This run uses the IHP SG13G2 PDK with a modified .lib file. The gates' delay, capacitance and power values were changed, so the results differ from those of the original IHP SG13G2. The other PDK files (.lef, .gds, wire RC) are unchanged.

--- src/rtl/password_lock_ctrl.sv ---
// password_lock_ctrl: switch-edge 4-digit code lock with failed-attempt count.
// Timed lockout after MAX_TRIES failures only when PSWD_LOCKOUT_EN is defined.
module password_lock_ctrl #(
  parameter int unsigned CODE0       = 2,
  parameter int unsigned CODE1       = 0,
  parameter int unsigned CODE2       = 1,
  parameter int unsigned CODE3       = 6,
  parameter int unsigned MAX_TRIES   = 3,
  parameter int unsigned OPEN_CYCLES = 50_000_000,
  parameter int unsigned LOCK_CYCLES = 500_000_000
) (
  input  logic       clk,
  input  logic       rst,
  input  logic [9:0] SW,
  output logic [3:0] pswd_out_LED,
  output logic       unlocked,
  output logic       locked,
  output logic [2:0] fail_cnt
);

  localparam logic [2:0] S_IDLE   = 3'd0;
  localparam logic [2:0] S_ENTRY  = 3'd1;
  localparam logic [2:0] S_CHECK  = 3'd2;
  localparam logic [2:0] S_OPEN   = 3'd3;
  localparam logic [2:0] S_FAIL   = 3'd4;
  localparam logic [2:0] S_LOCKED = 3'd5;

  localparam logic [3:0]  C0       = 4'(CODE0);
  localparam logic [3:0]  C1       = 4'(CODE1);
  localparam logic [3:0]  C2       = 4'(CODE2);
  localparam logic [3:0]  C3       = 4'(CODE3);
  localparam logic [2:0]  MaxT     = 3'(MAX_TRIES);
  localparam logic [28:0] OpenLast = 29'(OPEN_CYCLES - 1);
  localparam logic [28:0] LockLast = 29'(LOCK_CYCLES - 1);

`ifdef PSWD_LOCKOUT_EN
  localparam bit LockEn = 1'b1;
`else
  localparam bit LockEn = 1'b0;
`endif

  logic [9:0]  sw_q, edge_q, edge_d;
  logic [2:0]  state_q, state_d;
  logic [2:0]  idx_q, idx_d;
  logic        mism_q, mism_d;
  logic [2:0]  fail_q, fail_d;
  logic [28:0] cnt_q, cnt_d;
  logic [3:0]  led_q, led_d;
  logic        unl_q, unl_d;
  logic        lck_q, lck_d;

  logic [3:0]  dig, exp_dig;
  logic        any_ev, bad;
  logic [2:0]  fail_inc;

  // Edge is registered, so the FSM consumes it one cycle after detection.
  assign edge_d = SW & ~sw_q;

  always_comb begin
    dig = 4'd0;
    for (int k = 0; k < 10; k++) begin
      if (edge_q[k]) dig = 4'(k);
    end
  end

  always_comb begin
    case (idx_q)
      3'd0:    exp_dig = C0;
      3'd1:    exp_dig = C1;
      3'd2:    exp_dig = C2;
      default: exp_dig = C3;
    endcase
  end

  assign any_ev   = |edge_q;
  assign bad      = !$onehot(edge_q) || (dig != exp_dig);
  assign fail_inc = (fail_q == 3'd7) ? 3'd7 : fail_q + 3'd1;

  always_comb begin
    state_d = state_q;
    idx_d   = idx_q;
    mism_d  = mism_q;
    fail_d  = fail_q;
    cnt_d   = cnt_q + 29'd1;
    case (state_q)
      S_IDLE: begin
        if (any_ev) begin
          idx_d   = 3'd1;
          mism_d  = bad;
          state_d = S_ENTRY;
        end
      end
      S_ENTRY: begin
        if (any_ev) begin
          idx_d  = idx_q + 3'd1;
          mism_d = mism_q | bad;
          if (idx_q == 3'd3) state_d = S_CHECK;
        end
      end
      S_CHECK: begin
        if (mism_q) begin
          state_d = S_FAIL;
          fail_d  = fail_inc;
        end else begin
          state_d = S_OPEN;
          fail_d  = 3'd0;
        end
      end
      S_OPEN: begin
        if (cnt_q == OpenLast) state_d = S_IDLE;
      end
      S_FAIL: begin
        if (LockEn && (fail_q >= MaxT)) state_d = S_LOCKED;
        else                            state_d = S_IDLE;
      end
      S_LOCKED: begin
        if (cnt_q == LockLast) begin
          state_d = S_IDLE;
          fail_d  = 3'd0;
        end
      end
      default: state_d = S_IDLE;
    endcase
    if (state_d == S_IDLE) begin
      idx_d  = 3'd0;
      mism_d = 1'b0;
    end
    if (state_d != state_q) cnt_d = 29'd0;
  end

  always_comb begin
    case (state_d)
      S_IDLE, S_ENTRY: begin
        case (idx_d)
          3'd1:    led_d = 4'b0001;
          3'd2:    led_d = 4'b0011;
          3'd3:    led_d = 4'b0111;
          default: led_d = 4'b0000;
        endcase
      end
      S_CHECK, S_OPEN: led_d = 4'b1111;
      S_LOCKED:        led_d = 4'b1010;
      default:         led_d = 4'b0000;
    endcase
    unl_d = (state_d == S_OPEN);
    lck_d = LockEn && (state_d == S_LOCKED);
  end

  always_ff @(posedge clk) begin
    sw_q <= SW;
    if (!rst) begin
      edge_q  <= '0;
      state_q <= S_IDLE;
      idx_q   <= 3'd0;
      mism_q  <= 1'b0;
      fail_q  <= 3'd0;
      cnt_q   <= 29'd0;
      led_q   <= 4'b0000;
      unl_q   <= 1'b0;
      lck_q   <= 1'b0;
    end else begin
      edge_q  <= edge_d;
      state_q <= state_d;
      idx_q   <= idx_d;
      mism_q  <= mism_d;
      fail_q  <= fail_d;
      cnt_q   <= cnt_d;
      led_q   <= led_d;
      unl_q   <= unl_d;
      lck_q   <= lck_d;
    end
  end

  assign pswd_out_LED = led_q;
  assign unlocked     = unl_q;
  assign locked       = lck_q;
  assign fail_cnt     = fail_q;

endmodule
--- config.mk ---
export PLATFORM = ihp-sg13g2
export DESIGN_NAME = password_lock_ctrl
export DESIGN_NICKNAME = d
export VERILOG_FILES = /design/src/rtl/password_lock_ctrl.sv
export SDC_FILE = /design/constraint.sdc
export NUM_CORES = 1
export LEC_CHECK = 0
export BUFFER_PORTS_ARGS = -buffer_cell sg13g2_buf_2
export CAP_MARGIN = 20
export CORE_MARGIN = 25
export CORE_UTILIZATION = 60
export DETAILED_ROUTE_END_ITERATION = 8
export LIB_FILES = /design/modified/sg13g2_stdcell_typ_1p20V_25C.lib
export PLACE_DENSITY = 0.81
export SYNTH_ARGS = -nofsm -noshare
export SYNTH_HDL_FRONTEND = slang
export SYNTH_SLANG_ARGS = --single-unit
--- constraint.sdc ---
create_clock -name clk -period 2.85 [get_ports clk]
set_input_delay 0.855 -clock clk [delete_from_list [all_inputs] [get_ports clk]]
set_output_delay 0.855 -clock clk [all_outputs]
set_load 0.005 [all_outputs]
--- ihp-sg13g2_excerpts/config.mk ---
# From ihp-sg13g2/config.mk (excerpt)
# A value set with ?= is a default, which the design's own settings replace.
export DONT_USE_CELLS += \
sg13g2_lgcp_1 \
sg13g2_sighold \
sg13g2_slgcp_1 \
sg13g2_dfrbp_2
export CORE_MARGIN ?= 17.5
export PLACE_DENSITY ?= 0.65
export MIN_ROUTING_LAYER    ?= Metal2
export MAX_ROUTING_LAYER    ?= Metal5
--- ihp-sg13g2_excerpts/tech.lef ---
# From ihp-sg13g2/lef/sg13g2_tech.lef (excerpt)
LAYER Metal1
  TYPE ROUTING ;
  DIRECTION HORIZONTAL ;
  PITCH 0.42 ;
  WIDTH 0.16 ;
END Metal1
LAYER Metal2
  TYPE ROUTING ;
  DIRECTION VERTICAL ;
  PITCH 0.48 ;
  WIDTH 0.20 ;
END Metal2
LAYER Metal3
  TYPE ROUTING ;
  DIRECTION HORIZONTAL ;
  PITCH 0.42 ;
  WIDTH 0.20 ;
END Metal3
LAYER Metal4
  TYPE ROUTING ;
  DIRECTION VERTICAL ;
  PITCH 0.48 ;
  WIDTH 0.20 ;
END Metal4
LAYER Metal5
  TYPE ROUTING ;
  DIRECTION HORIZONTAL ;
  PITCH 0.42 ;
  WIDTH 0.20 ;
END Metal5
# From ihp-sg13g2/lef/sg13g2_stdcell.lef (excerpt)
SITE CoreSite
  CLASS CORE ;
  SIZE 0.48 BY 3.78 ;
END CoreSite
--- ihp-sg13g2_excerpts/setRC.tcl ---
# From ihp-sg13g2/setRC.tcl (excerpt)
# Resistance in kohm and capacitance in pF, per um of wire. Final timing uses extracted values instead.
set_layer_rc -layer Metal2 -resistance 2.53519E-03 -capacitance 1.69121E-04
set_layer_rc -layer Metal3 -resistance 1.54329E-03 -capacitance 1.82832E-04
set_layer_rc -layer Metal4 -resistance 6.31424E-04 -capacitance 1.66454E-04
set_layer_rc -layer Metal5 -resistance 6.84051E-04 -capacitance 8.57431E-05
set_wire_rc -signal -resistance 2.07259E-03 -capacitance 1.73072E-04
set_wire_rc -clock -resistance 2.48603E-03 -capacitance 1.44812E-04
--- ihp-sg13g2_excerpts/modified/cells.lib ---
/* modified .lib: these are not the original PDK's values */
/* Excerpt of the modified library that the flow read. It holds, for a selection of cell families,
   the type with the most instances after synthesis of run 1. It also covers part of the worst setup
   path after synthesis of run 1. Some of that path's arcs have their delay table, with only the
   index points near the path's slews and loads. Where several tables fit an arc's edges, the
   slowest sets its delay; tables that set no delay on this path are left out. The other tables are
   samples, cut to their first index points. Everything else is left out. */
/* /design/modified/sg13g2_stdcell_typ_1p20V_25C.lib (modified) */
library (sg13g2_stdcell_typ_1p20V_25C) {
  delay_model : table_lookup;
  capacitive_load_unit (1,pf);
  leakage_power_unit : "1pW";
  time_unit : "1ns";
  voltage_unit : "1V";
  input_threshold_pct_fall : 50;
  input_threshold_pct_rise : 50;
  nom_voltage : 1.2;
  output_threshold_pct_fall : 50;
  output_threshold_pct_rise : 50;
  slew_lower_threshold_pct_fall : 20;
  slew_lower_threshold_pct_rise : 20;
  slew_upper_threshold_pct_fall : 80;
  slew_upper_threshold_pct_rise : 80;
  power_lut_template (POWER_7x7ds1) {
    variable_1 : input_transition_time;
    variable_2 : total_output_net_capacitance;
  }
  lu_table_template (TIMING_DELAY_7x7ds1) {
    variable_1 : input_net_transition;
    variable_2 : total_output_net_capacitance;
  }
  power_lut_template (passive_POWER_7x1ds1) {
    variable_1 : input_transition_time;
  }
  cell (sg13g2_a21o_1) {
    area : 12.7008;
    pin (X) {
      direction : "output";
      function : "((A1*A2)+B1)";
      timing () {
        related_pin : "B1";
        timing_sense : positive_unate;
        timing_type : combinational;
        when : "(A1 * !A2)";
        cell_fall (TIMING_DELAY_7x7ds1) {
          index_1 ("0.0966, 0.174");
          index_2 ("0.001, 0.0234, 0.039");
          values ( \
            "0.095589, 0.146277, 0.174565", \
            "0.114003, 0.165876, 0.194314" \
          );
        }
      }
    }
    pin (A1) {
      direction : "input";
      capacitance : 0.00304369;
    }
    pin (A2) {
      direction : "input";
      capacitance : 0.00314422;
    }
    pin (B1) {
      direction : "input";
      capacitance : 0.00294743;
    }
  }
  cell (sg13g2_a221oi_1) {
    area : 14.5152;
    pin (Y) {
      direction : "output";
      function : "!((A1*A2)+(B1*B2)+C1)";
      timing () {
        related_pin : "C1";
        timing_sense : negative_unate;
        timing_type : combinational;
        when : "(!A1 * !A2 * B1 * !B2)";
        cell_rise (TIMING_DELAY_7x7ds1) {
          index_1 ("0.0186, 0.0966");
          index_2 ("0.001, 0.0234");
          values ( \
            "0.0474516, 0.17775", \
            "0.0696021, 0.20294" \
          );
        }
      }
    }
    pin (A1) {
      direction : "input";
      capacitance : 0.00332254;
    }
    pin (A2) {
      direction : "input";
      capacitance : 0.00336277;
    }
    pin (B1) {
      direction : "input";
      capacitance : 0.00327547;
    }
    pin (B2) {
      direction : "input";
      capacitance : 0.00338306;
    }
    pin (C1) {
      direction : "input";
      capacitance : 0.00319861;
    }
  }
  cell (sg13g2_a22oi_1) {
    area : 10.8486;
    cell_leakage_power : 206.909;
    pin (Y) {
      direction : "output";
      function : "!((A1*A2)+(B1*B2))";
    }
    pin (A1) {
      direction : "input";
      capacitance : 0.00347604;
    }
    pin (A2) {
      direction : "input";
      capacitance : 0.00346717;
    }
    pin (B1) {
      direction : "input";
      capacitance : 0.00340241;
    }
    pin (B2) {
      direction : "input";
      capacitance : 0.00337724;
    }
  }
  cell (sg13g2_and2_1) {
    area : 9.072;
    cell_leakage_power : 152.747;
    pin (X) {
      direction : "output";
      function : "(A*B)";
      timing () {
        related_pin : "A";
        timing_sense : positive_unate;
        timing_type : combinational;
        cell_rise (TIMING_DELAY_7x7ds1) {
          index_1 ("0.0186, 0.0966");
          index_2 ("0.001, 0.0234");
          values ( \
            "0.053701, 0.109416", \
            "0.0797746, 0.136278" \
          );
        }
      }
    }
    pin (A) {
      direction : "input";
      capacitance : 0.0021866;
    }
    pin (B) {
      direction : "input";
      capacitance : 0.00218106;
    }
  }
  cell (sg13g2_buf_1) {
    area : 7.2576;
    cell_leakage_power : 136.793;
    pin (X) {
      direction : "output";
      function : "A";
    }
    pin (A) {
      direction : "input";
      capacitance : 0.00278397;
    }
  }
  cell (sg13g2_buf_4) {
    area : 14.5152;
    pin (X) {
      direction : "output";
      function : "A";
      timing () {
        related_pin : "A";
        timing_sense : positive_unate;
        timing_type : combinational;
        cell_rise (TIMING_DELAY_7x7ds1) {
          index_1 ("0.0966, 0.174");
          index_2 ("0.001, 0.0936");
          values ( \
            "0.0979289, 0.164738", \
            "0.1236, 0.192561" \
          );
        }
      }
    }
    pin (A) {
      direction : "input";
      capacitance : 0.00455364;
    }
  }
  cell (sg13g2_buf_8) {
    area : 23.5872;
    pin (X) {
      direction : "output";
      function : "A";
      timing () {
        related_pin : "A";
        timing_sense : positive_unate;
        timing_type : combinational;
        cell_rise (TIMING_DELAY_7x7ds1) {
          index_1 ("0.0186, 0.0966");
          index_2 ("0.001, 0.1872");
          values ( \
            "0.0486072, 0.111979", \
            "0.0815003, 0.145895" \
          );
        }
      }
    }
    pin (A) {
      direction : "input";
      capacitance : 0.0105359;
    }
  }
  cell (sg13g2_dfrbpq_1) {
    area : 48.9888;
    cell_leakage_power : 648.355;
    pin (Q) {
      direction : "output";
      function : "IQ";
      timing () {
        related_pin : "CLK";
        timing_sense : non_unate;
        timing_type : rising_edge;
        cell_rise (TIMING_DELAY_7x7ds1) {
          index_1 ("0.0186, 0.0966, 0.174");
          index_2 ("0.001, 0.0234");
          values ( \
            "0.151623, 0.214909", \
            "0.188067, 0.251911", \
            "0.212965, 0.276693" \
          );
        }
      }
    }
    pin (CLK) {
      direction : "input";
      capacitance : 0.00254811;
      internal_power () {
        rise_power (passive_POWER_7x1ds1) {
          index_1 ("0.0186, 0.0966, 0.174");
          values ( \
            "0.0135876, 0.0131124, 0.0131449" \
          );
        }
      }
    }
    pin (D) {
      direction : "input";
      capacitance : 0.00130605;
    }
    pin (RESET_B) {
      direction : "input";
      capacitance : 0.00467973;
    }
    ff (IQ,IQN) {
      clear : "RESET_B'";
      clocked_on : "CLK";
      next_state : "D";
    }
  }
  cell (sg13g2_inv_1) {
    area : 5.4432;
    cell_leakage_power : 74.9738;
    pin (Y) {
      direction : "output";
      function : "!(A)";
      timing () {
        related_pin : "A";
        timing_sense : negative_unate;
        timing_type : combinational;
        cell_rise (TIMING_DELAY_7x7ds1) {
          index_1 ("0.0186, 0.0966");
          index_2 ("0.001, 0.0234, 0.039");
          values ( \
            "0.0189195, 0.0781051, 0.117886", \
            "0.0366467, 0.117189, 0.158555" \
          );
        }
      }
    }
    pin (A) {
      direction : "input";
      capacitance : 0.00278143;
    }
  }
  cell (sg13g2_mux2_1) {
    area : 18.144;
    cell_leakage_power : 541.946;
    pin (X) {
      direction : "output";
      function : "(!S*A0)+(S*A1)";
      timing () {
        related_pin : "A0";
        timing_sense : positive_unate;
        timing_type : combinational;
        cell_rise (TIMING_DELAY_7x7ds1) {
          index_1 ("0.0186, 0.0966");
          index_2 ("0.001, 0.0234, 0.039");
          values ( \
            "0.0544337, 0.103091, 0.133675", \
            "0.0789026, 0.127789, 0.15844" \
          );
        }
      }
    }
    pin (A0) {
      direction : "input";
      capacitance : 0.00297519;
    }
    pin (A1) {
      direction : "input";
      capacitance : 0.00308653;
    }
    pin (S) {
      direction : "input";
      capacitance : 0.00540383;
    }
  }
  cell (sg13g2_nand2_1) {
    area : 7.2576;
    cell_leakage_power : 155.992;
    pin (Y) {
      direction : "output";
      function : "!(A*B)";
      timing () {
        related_pin : "A";
        timing_sense : negative_unate;
        timing_type : combinational;
        cell_fall (TIMING_DELAY_7x7ds1) {
          index_1 ("0.0186, 0.0966");
          index_2 ("0.001, 0.0234");
          values ( \
            "0.0313553, 0.129108", \
            "0.0550484, 0.172223" \
          );
        }
      }
    }
    pin (A) {
      direction : "input";
      capacitance : 0.00294365;
    }
    pin (B) {
      direction : "input";
      capacitance : 0.00303768;
    }
  }
  cell (sg13g2_nor2_1) {
    area : 7.2576;
    cell_leakage_power : 118.581;
    pin (Y) {
      direction : "output";
      function : "!(A+B)";
      timing () {
        related_pin : "A";
        timing_sense : negative_unate;
        timing_type : combinational;
        cell_rise (TIMING_DELAY_7x7ds1) {
          index_1 ("0.0186, 0.0966, 0.174");
          index_2 ("0.001, 0.0234");
          values ( \
            "0.0448843, 0.185021", \
            "0.0702033, 0.218323", \
            "0.0839608, 0.24738" \
          );
        }
      }
      internal_power () {
        related_pin : "B";
        rise_power (POWER_7x7ds1) {
          index_1 ("0.0186, 0.0966");
          index_2 ("0.001, 0.0234");
          values ( \
            "0.00167468, 0.00198792", \
            "0.00161214, 0.00179802" \
          );
        }
      }
    }
    pin (A) {
      direction : "input";
      capacitance : 0.00334475;
    }
    pin (B) {
      direction : "input";
      capacitance : 0.00321097;
    }
  }
  cell (sg13g2_o21ai_1) {
    area : 9.072;
    cell_leakage_power : 184.894;
    pin (Y) {
      direction : "output";
      function : "!((A1+A2)*B1)";
      timing () {
        related_pin : "A1";
        timing_sense : negative_unate;
        timing_type : combinational;
        cell_rise (TIMING_DELAY_7x7ds1) {
          index_1 ("0.0186, 0.0966");
          index_2 ("0.001, 0.0234");
          values ( \
            "0.0454522, 0.152066", \
            "0.0648368, 0.174102" \
          );
        }
      }
    }
    pin (A1) {
      direction : "input";
      capacitance : 0.00428187;
    }
    pin (A2) {
      direction : "input";
      capacitance : 0.00424256;
    }
    pin (B1) {
      direction : "input";
      capacitance : 0.00407623;
    }
  }
  cell (sg13g2_or2_1) {
    area : 9.072;
    cell_leakage_power : 127.533;
    pin (X) {
      direction : "output";
      function : "(A+B)";
      timing () {
        related_pin : "A";
        timing_sense : positive_unate;
        timing_type : combinational;
        cell_rise (TIMING_DELAY_7x7ds1) {
          index_1 ("0.0186, 0.0966, 0.174");
          index_2 ("0.001, 0.0234");
          values ( \
            "0.0546757, 0.118671", \
            "0.0907245, 0.155227", \
            "0.113972, 0.179318" \
          );
        }
      }
    }
    pin (A) {
      direction : "input";
      capacitance : 0.00234531;
    }
    pin (B) {
      direction : "input";
      capacitance : 0.00218226;
    }
  }
  cell (sg13g2_tiehi) {
    area : 7.2576;
    cell_leakage_power : 84.1958;
    pin (L_HI) {
      direction : "output";
      function : "1";
    }
  }
  cell (sg13g2_xnor2_1) {
    area : 14.5152;
    cell_leakage_power : 257.092;
    pin (Y) {
      direction : "output";
      function : "!(A^B)";
      timing () {
        related_pin : "A";
        timing_sense : non_unate;
        timing_type : combinational;
        cell_rise (TIMING_DELAY_7x7ds1) {
          index_1 ("0.0186, 0.0966, 0.174");
          index_2 ("0.001, 0.0234, 0.039");
          values ( \
            "0.0549401, 0.188279, 0.27911", \
            "0.0827572, 0.220769, 0.311968", \
            "0.100038, 0.248831, 0.340817" \
          );
        }
      }
      internal_power () {
        related_pin : "B";
        rise_power (POWER_7x7ds1) {
          index_1 ("0.0186, 0.0966");
          index_2 ("0.001, 0.0234, 0.039");
          values ( \
            "0.00890922, 0.00887219, 0.00867007", \
            "0.00853157, 0.00870813, 0.00866523" \
          );
        }
      }
    }
    pin (A) {
      direction : "input";
      capacitance : 0.00612775;
    }
    pin (B) {
      direction : "input";
      capacitance : 0.00554626;
    }
  }
}
(results with the modified .lib)
# The excerpt's cells in the synthesized netlist of run 1
[synth_cell_usage]
columns = ["cell_type", "count", "area_um2"]
rows = [
  ["dfrbpq_1", 64, 3135.3],
  ["nor2_1", 46, 333.8],
  ["and2_1", 33, 299.4],
  ["inv_1", 26, 141.5],
  ["xnor2_1", 25, 362.9],
  ["nand2_1", 24, 174.2],
  ["o21ai_1", 14, 127.0],
  ["buf_1", 9, 65.3],
  ["a22oi_1", 7, 75.9],
  ["a221oi_1", 6, 87.1],
  ["or2_1", 4, 36.3],
  ["buf_8", 3, 70.8],
  ["buf_4", 3, 43.5],
  ["a21o_1", 3, 38.1],
  ["mux2_1", 1, 18.1],
  ["tiehi", 1, 7.3],
  ["types not in the excerpt (19)", 110, 1188.4],
  ["total", 379, 6205.0],
]

# Worst setup path after synthesis of run 1, arc by arc
# Ideal clock, no wire load.
[synth_path_start]
kind = "input to register"
port_arrival_ns = 0.8550
[synth_arcs]
columns = ["cell_type", "pins", "edges", "input_transition_ns", "load_cap_pF", "arc_delay_ns", "t_out_ns"]
rows = [
  ["nand2_1", "A to Y", "rise to fall", 0.0000, 0.0188, 0.0998, 0.9548],
  ["a21o_1", "B1 to X", "fall to fall", 0.1216, 0.0031, 0.1063, 1.0611],
  ["a221oi_1", "C1 to Y", "fall to rise", 0.0231, 0.0080, 0.0896, 1.1508],
  ["buf_4", "A to X", "rise to rise", 0.1318, 0.0304, 0.1311, 1.2819],
  ["buf_8", "A to X", "rise to rise", 0.0446, 0.0219, 0.0667, 1.3486],
  ["and2_1", "A to X", "rise to rise", 0.0223, 0.0013, 0.0557, 1.4043],
]
[synth_capture]
arrival_ns = 1.4043
required_ns = 2.7389
slack_ns = 1.3346

(results with the modified .lib)
==> metrics.csv, run 1 <==
stage;metric;value;unit
synth;synthesis-stage register bit count;64;
synth;Netlist Area Pre-Place;6210;µm²
timing;setup tns final;0;ns
cts;postcts setup bufs;0;
hold_path;Worst Hold Path EP;edge_q[4];
placement;cell area after placement;6750;µm²
timing;Slew Limit Fails;0;
status;failing checks;max-fanout violations;
global_routing;initial antenna violation count;0;
layout;Nets;491;
routing;Post-Route WL;9.38;mm
global_routing;vias in the first global route;2726;
timing;Tcrit/Tclk final;0.678;
routing;vias per cell;5.63;
worst_setup_path;R2R cell count;9;
timing;final setup skew;0.00396;ns
cts;clock tree buffer depth;2;
cts;# H-tree levels;4;
worst_setup_path;WP data required;3.04;ns
timing;WHS;0.225;ns
floorplanning;die area;23000;µm²
pwr;Pwr per Cell Area;316;nW/µm²
cts;TritonCTS clock tree;built;
worst_setup_path;element type at the critical path end;flop;
job;Max-Cap Viols;0;
routing;ANT nets after route;0;
global_routing;first-pass GRT wire length;15.7;mm
status;outcome;finished, violations left;
placement;Cells after DPL;460;
timing;setup violators final;0;
layout;Layout Utilization;0.721;
layout;Design Area, Final;7150;µm²
cts;# resized after CTS;0;
synth;Yosys warnings;1;
cts;Clock Tree Root;buf_4;
hold_path;hold_sp;sw_q[4];
worst_setup_path;critical path type;reg2reg;
floorplanning;TAP cells;0;
routing;Residual DRC;0;
layout;commonest cells after routing, fill and taps aside;dfrbpq_1, tiehi, nor2_1, and2_1, inv_1;
worst_setup_path;crit start category;flop;
worst_setup_path;FF-to-FF End;cnt_q[3];
cts;clock latency on the worst-skew pair;0.31;ns
global_routing;global routing's busiest layer;Metal2;
global_routing;routing usage on Metal2;0.147;
routing;first-iteration detailed-routing DRC count;166;
timing;slew margin rel.;0.876;
cts;Clock Sinks;64;
placement;number of port buffers;19;
layout;Antenna Diode Count;0;
floorplanning;die width;152;µm
global_routing;Metal4 Usage GRT;0;
floorplanning;Core Box Area;9910;µm²
worst_setup_path;Crit path arrival time;2.13;ns
pwr;VDD IR-drop max;0.00481;V
routing;DRT Pass-1 Iters;4;
timing;pins over their fanout limit;1;
hold_path;Hold Crit Class;reg2reg;
timing;slack of the critical path;0.916;ns
global_routing;Overflow after GRT;0;
synth;sequential fraction of the synthesis area;0.505;
timing;RSZ-0062 raised after global routing;no;
synth;dominant cells by area after synthesis;dfrbpq_1, xnor2_1, nor2_1;
timing;Worst Tran Pin Value;0.310;ns
placement;post-placement setup slack;0.899;ns
placement;hpwl dp;6.88;mm
synth;Synth Flop Type;dfrbpq_1;
global_routing;GRT Total Usage;0.0587;
worst_setup_path;FF-to-FF Start;cnt_q[1];
floorplanning;chip height;152;µm
pwr;leak pwr;285;nW
layout;area growth from synthesis to layout;15.1;%
timing;Fin. Hold Viols;0;
floorplanning;# rows;26;
global_routing;largest net degree at the start of global routing;17;
worst_setup_path;critical path peak fanout;8;
synth;synth unique cells;35;
routing;WL per Instance;19.7;µm
synth;syn avg cell area;16.4;µm²
pwr;Pwr Total;2.26;mW
synth;cell count after synthesis;379;
floorplanning;Initial Util;0.626;
placement;GP Congestion;0.475;
hold_path;WHS Path Cells;1;
synth;cell taking the most area after synthesis;dfrbpq_1;
layout;fin cells;477;
cts;Clock transition at path regs;0.03;ns
cts;CTS buffer count;17;
floorplanning;# IOs;21;
timing;f_max;0.517;GHz
layout;ratio of cells with drive above 1 in the final layout;0.0839;
worst_setup_path;flop2flop setup slack;0.92;ns
cts;CTS hold repair buffers;0;
timing;Final Critical Period;1.93;ns
global_routing;GR Layer Usage Metal3;0.0935;
synth;share of the synthesized area in the top cell type;0.505;
routing;vias;2686;
-- synth_stat cells (8+ instances only) --
library cell / n
and2_1: 33
dfrbpq_1: 64
o21ai_1: 14
nor2_1: 46
nand4_1: 8
nor4_1: 14
nor3_1: 21
nand3_1: 12
xor2_1: 13
nand2_1: 24
buf_1: 9
inv_1: 26
xnor2_1: 25
-- report_power, final --
| group | switching [mW] | internal [mW] |
|---|---|---|
| registers | 0.0126 | 1.52 |
| clock network | 0.247 | 0.363 |
| logic | 0.0640 | 0.0435 |
-- logic make-up after synthesis --
kind of cell	synth area share
DFF	0.505
muxes	0.00292
AOI/OAI and AO/OA	0.0631
xor gates and xnor gates	0.0889
other	0.00234
and+or+nand+nor	0.282
buffers and inverters	0.0559
-- state kept, by name, summed over array words and instances, names as in the netlist, 3 cells and up --
signal        flops
idx_q             3
fail_cnt          3
sw_q             10
state_q           3
cnt_q            29
edge_q           10
pswd_out_LED      4
-- cell type report --
type                            instances  area (µm²)
Sequential cell                        64        3140
Timing Repair Buffer                   35         288
Clock buffer                           17         392
Tie cell                               65         472
Fill cell                             478        2760
Inverter                               27         149
Multi-Input combinational cell        269        2710
-- how the worst max path moves through the flow --
stage                   from   endpoint  slack (ns)
finish              cnt_q[1]   cnt_q[3]        0.92
global route        cnt_q[0]   cnt_q[3]        0.72
CTS                 cnt_q[0]   cnt_q[3]        0.91
detailed placement       rst   cnt_q[3]        0.90
global placement         rst   cnt_q[2]        0.94
floorplan                rst  cnt_q[11]        1.33
-- routing by layer --
metal | share of wire | routed length (µm) | up-vias
Metal2 | 0.51 | 4810 | 1154
Metal1 | - | - | 1454
Metal5 | 0 | 0 | -
Metal3 | 0.45 | 4200 | 78
Metal4 | 0.039 | 370 | 0
-- critical path, cell delays in order (launching register included) --
cell	delay, ns
dfrbpq_1	0.20
and4_1	0.22
nand4_1	0.31
or4_1	0.28
a21o_1	0.13
a221oi_1	0.14
buf_1	0.17
buf_1	0.13
buf_1	0.14
and2_1	0.09
Note: power is estimated with default switching activity, not from simulation.
==> run 2, diff against run 1 <==
--- a/config.mk
+++ b/config.mk
@@ -5,10 +5,11 @@
 export SDC_FILE = /design/constraint.sdc
 export NUM_CORES = 1
 export LEC_CHECK = 0
+export ABC_AREA = 1
 export BUFFER_PORTS_ARGS = -buffer_cell sg13g2_buf_2
 export CAP_MARGIN = 20
 export CORE_MARGIN = 25
-export CORE_UTILIZATION = 60
+export CORE_UTILIZATION = 59
 export DETAILED_ROUTE_END_ITERATION = 8
 export LIB_FILES = /design/modified/sg13g2_stdcell_typ_1p20V_25C.lib
 export PLACE_DENSITY = 0.81
==> constraint.sdc (replaced) <==
create_clock -name clk -period 1.83 [get_ports clk]
set_input_delay 0.549 -clock clk [delete_from_list [all_inputs] [get_ports clk]]
set_output_delay 0.549 -clock clk [all_outputs]
set_load 0.005 [all_outputs]
(results with the modified .lib)
==> metrics.csv, run 2 <==
stage;metric;value;unit
routing;ANT nets after route;0;
synth;sequential fraction of the synthesis area;0.565;
synth;syn avg cell area;15.6;µm²
cts;CTS hold repair buffers;0;
synth;share of the synthesized area in the top cell type;0.565;
routing;DRT Pass-1 Iters;4;
worst_setup_path;element type at the critical path end;flop;
global_routing;GRT Total Usage;0.0645;
global_routing;largest net degree at the start of global routing;17;
global_routing;first-pass GRT wire length;15.9;mm
synth;Yosys warnings;1;
synth;synthesis-stage register bit count;64;
cts;clock latency on the worst-skew pair;0.31;ns
timing;setup tns final;-0.708;ns
status;failing checks;max-fanout violations, negative setup slack;
routing;Metal4 routed WL;548;µm
floorplanning;die width;147;µm
layout;area growth from synthesis to layout;30.1;%
synth;cell count after synthesis;356;
routing;vias per cell;5.40;
floorplanning;die area;21600;µm²
synth;count leader, synth;nor2_1;
placement;number of port buffers;19;
layout;ratio of cells with drive above 1 in the final layout;0.159;
placement;GP Congestion;0.482;
worst_setup_path;critical path peak fanout;3;
cts;# H-tree levels;4;
floorplanning;Initial Util;0.609;
timing;Slew Limit Fails;0;
routing;Post-Route WL;9.63;mm
layout;Nets;537;
layout;commonest cells after routing, fill and taps aside;tiehi, inv_1, dfrbpq_1, buf_1, nor2_1;
layout;max reg flops;29;
routing;first-iteration detailed-routing DRC count;265;
worst_setup_path;crit start category;flop;
timing;f_max;0.497;GHz
worst_setup_path;WP data required;2.01;ns
job;Max-Cap Viols;0;
worst_setup_path;Crit path arrival time;2.19;ns
layout;top flop regs;cnt_q x29, edge_q x10, sw_q x10;
pwr;leak pwr;223;nW
synth;synth unique cells;25;
timing;slew margin rel.;0.868;
cts;Clock Sinks;64;
hold_path;Hold Crit Class;reg2reg;
hold_path;WHS Path Cells;1;
timing;final setup skew;0.00348;ns
worst_setup_path;R2R cell count;16;
global_routing;Overflow after GRT;0;
cts;Clock transition at path regs;0.03;ns
floorplanning;chip height;147;µm
timing;Tcrit/Tclk final;1.10;
floorplanning;TAP cells;0;
routing;WL per Instance;18.4;µm
layout;Antenna Diode Count;0;
synth;dominant cells by area after synthesis;dfrbpq_1, nor2_1, nor3_1;
worst_setup_path;critical path type;reg2reg;
floorplanning;Core Box Area;9120;µm²
routing;DRT Metal2 WL;5.01;mm
placement;hpwl dp;6.42;mm
pwr;VDD IR-drop max;0.00468;V
synth;cell taking the most area after synthesis;dfrbpq_1;
cts;clock tree buffer depth;2;
floorplanning;# IOs;21;
status;outcome;finished, violations left;
routing;vias;2825;
layout;filler instances;378;
cts;TritonCTS clock tree;built;
synth;Netlist Area Pre-Place;5550;µm²
timing;slack of the critical path;-0.182;ns
pwr;Pwr per Cell Area;489;nW/µm²
timing;pins over their fanout limit;1;
layout;Largest Register;cnt_q;
cts;Clock Tree Root;buf_4;
worst_setup_path;flop2flop setup slack;-0.18;ns
routing;Residual DRC;0;
timing;RSZ-0062 raised after global routing;yes;
timing;setup violators final;6;
timing;Worst Tran Pin Value;0.332;ns
timing;Final Critical Period;2.01;ns
cts;CTS buffer count;17;
layout;Design Area, Final;7220;µm²
global_routing;vias in the first global route;2794;
timing;Fin. Hold Viols;0;
global_routing;initial antenna violation count;0;
synth;Synth Flop Type;dfrbpq_1;
layout;most common cell after layout, fill and taps aside;tiehi;
routing;routed wl Metal3;4.06;mm
synth;leading cell types by count after synthesis;nor2_1, dfrbpq_1, inv_1;
placement;cell area after placement;6340;µm²
floorplanning;# rows;25;
==> run 2: final cells by class <==
cell class,instances,area [µm²],area share
sequential,64,3140,0.435
inverter,64,356,0.0493
tie,65,472,0.0654
clock buffer,17,392,0.0543
timing repair buffer,91,738,0.102
multi-input combinational,222,2120,0.294
==> run 2: worst paths after layout <==
path | start | endpoint
max | cnt_q[1] | cnt_q[24]
min | sw_q[4] | edge_q[4]
max reg2reg | cnt_q[1] | cnt_q[24]
min reg2reg | sw_q[4] | edge_q[4]
==> run 2: cell families (layout without fill, tap and decap cells) <==
| group | count (synthesis) | count (layout) | share of synthesized area |
|---|---|---|---|
| AOI/OAI and AO/OA | 41 | 41 | 0.0719 |
| xor gates and xnor gates | 6 | 6 | 0.0157 |
| buffers and inverters | 68 | 172 | 0.0680 |
| DFF | 64 | 64 | 0.565 |
| other | 2 | 65 | 0.00262 |
| and+or+nand+nor | 175 | 175 | 0.277 |
==> run 2: through the flow <==
stage                     cells   util  hold WS (ns)  setup slack (ns)  total power [mW]
final                       523  0.792         0.228            -0.182              3.53
after CTS                   516  0.773         0.229           -0.0615              3.54
after floorplan             419      -         0.218           -0.0265              2.53
after global placement      459  0.696         0.221            0.0327              2.58
after detailed placement    459  0.696         0.221           -0.0850              2.59
after global routing        523  0.792         0.239            -0.333              3.64
==> run 2: worst max-delay path: stages (launching register included) <==
cell and delay (ns):
dfrbpq_2 0.18, nand3_1 0.11, buf_1 0.09, nor3_2 0.11
nand4_1 0.12, buf_2 0.10, nor3_2 0.11, nand4_1 0.17
nor3_2 0.15, nand4_1 0.13, buf_2 0.11, nor3_2 0.11
buf_1 0.10, nand2_2 0.08, nor2_2 0.09, nor2_2 0.05
nor3_2 0.10
==> run 2: timing repair <==
| action | in CTS | in global routing |
|---|---|---|
| pin swaps | 3 | 14 |
| endpoints found under the setup margin | 13 | 36 |
| setup buffers | 40 | 24 |
| resized for setup | 7 | 30 |
==> run 2: metal layers <==
| metal | part of all wire | GRT usage | vias up |
|---|---|---|---|
| Metal3 | 0.42 | 0.0969 | 113 |
| Metal1 | - | - | 1499 |
| Metal5 | 0 | 0 | - |
| Metal2 | 0.52 | 0.167 | 1213 |
| Metal4 | 0.057 | 0.00234 | 0 |
==> run 2: power by group <==
part,internal [mW],switching (mW),total [mW]
Combinational,0.0670,0.120,0.187
Clock,0.565,0.376,0.941
Sequential,2.38,0.0167,2.40
Total,3.02,0.513,3.53
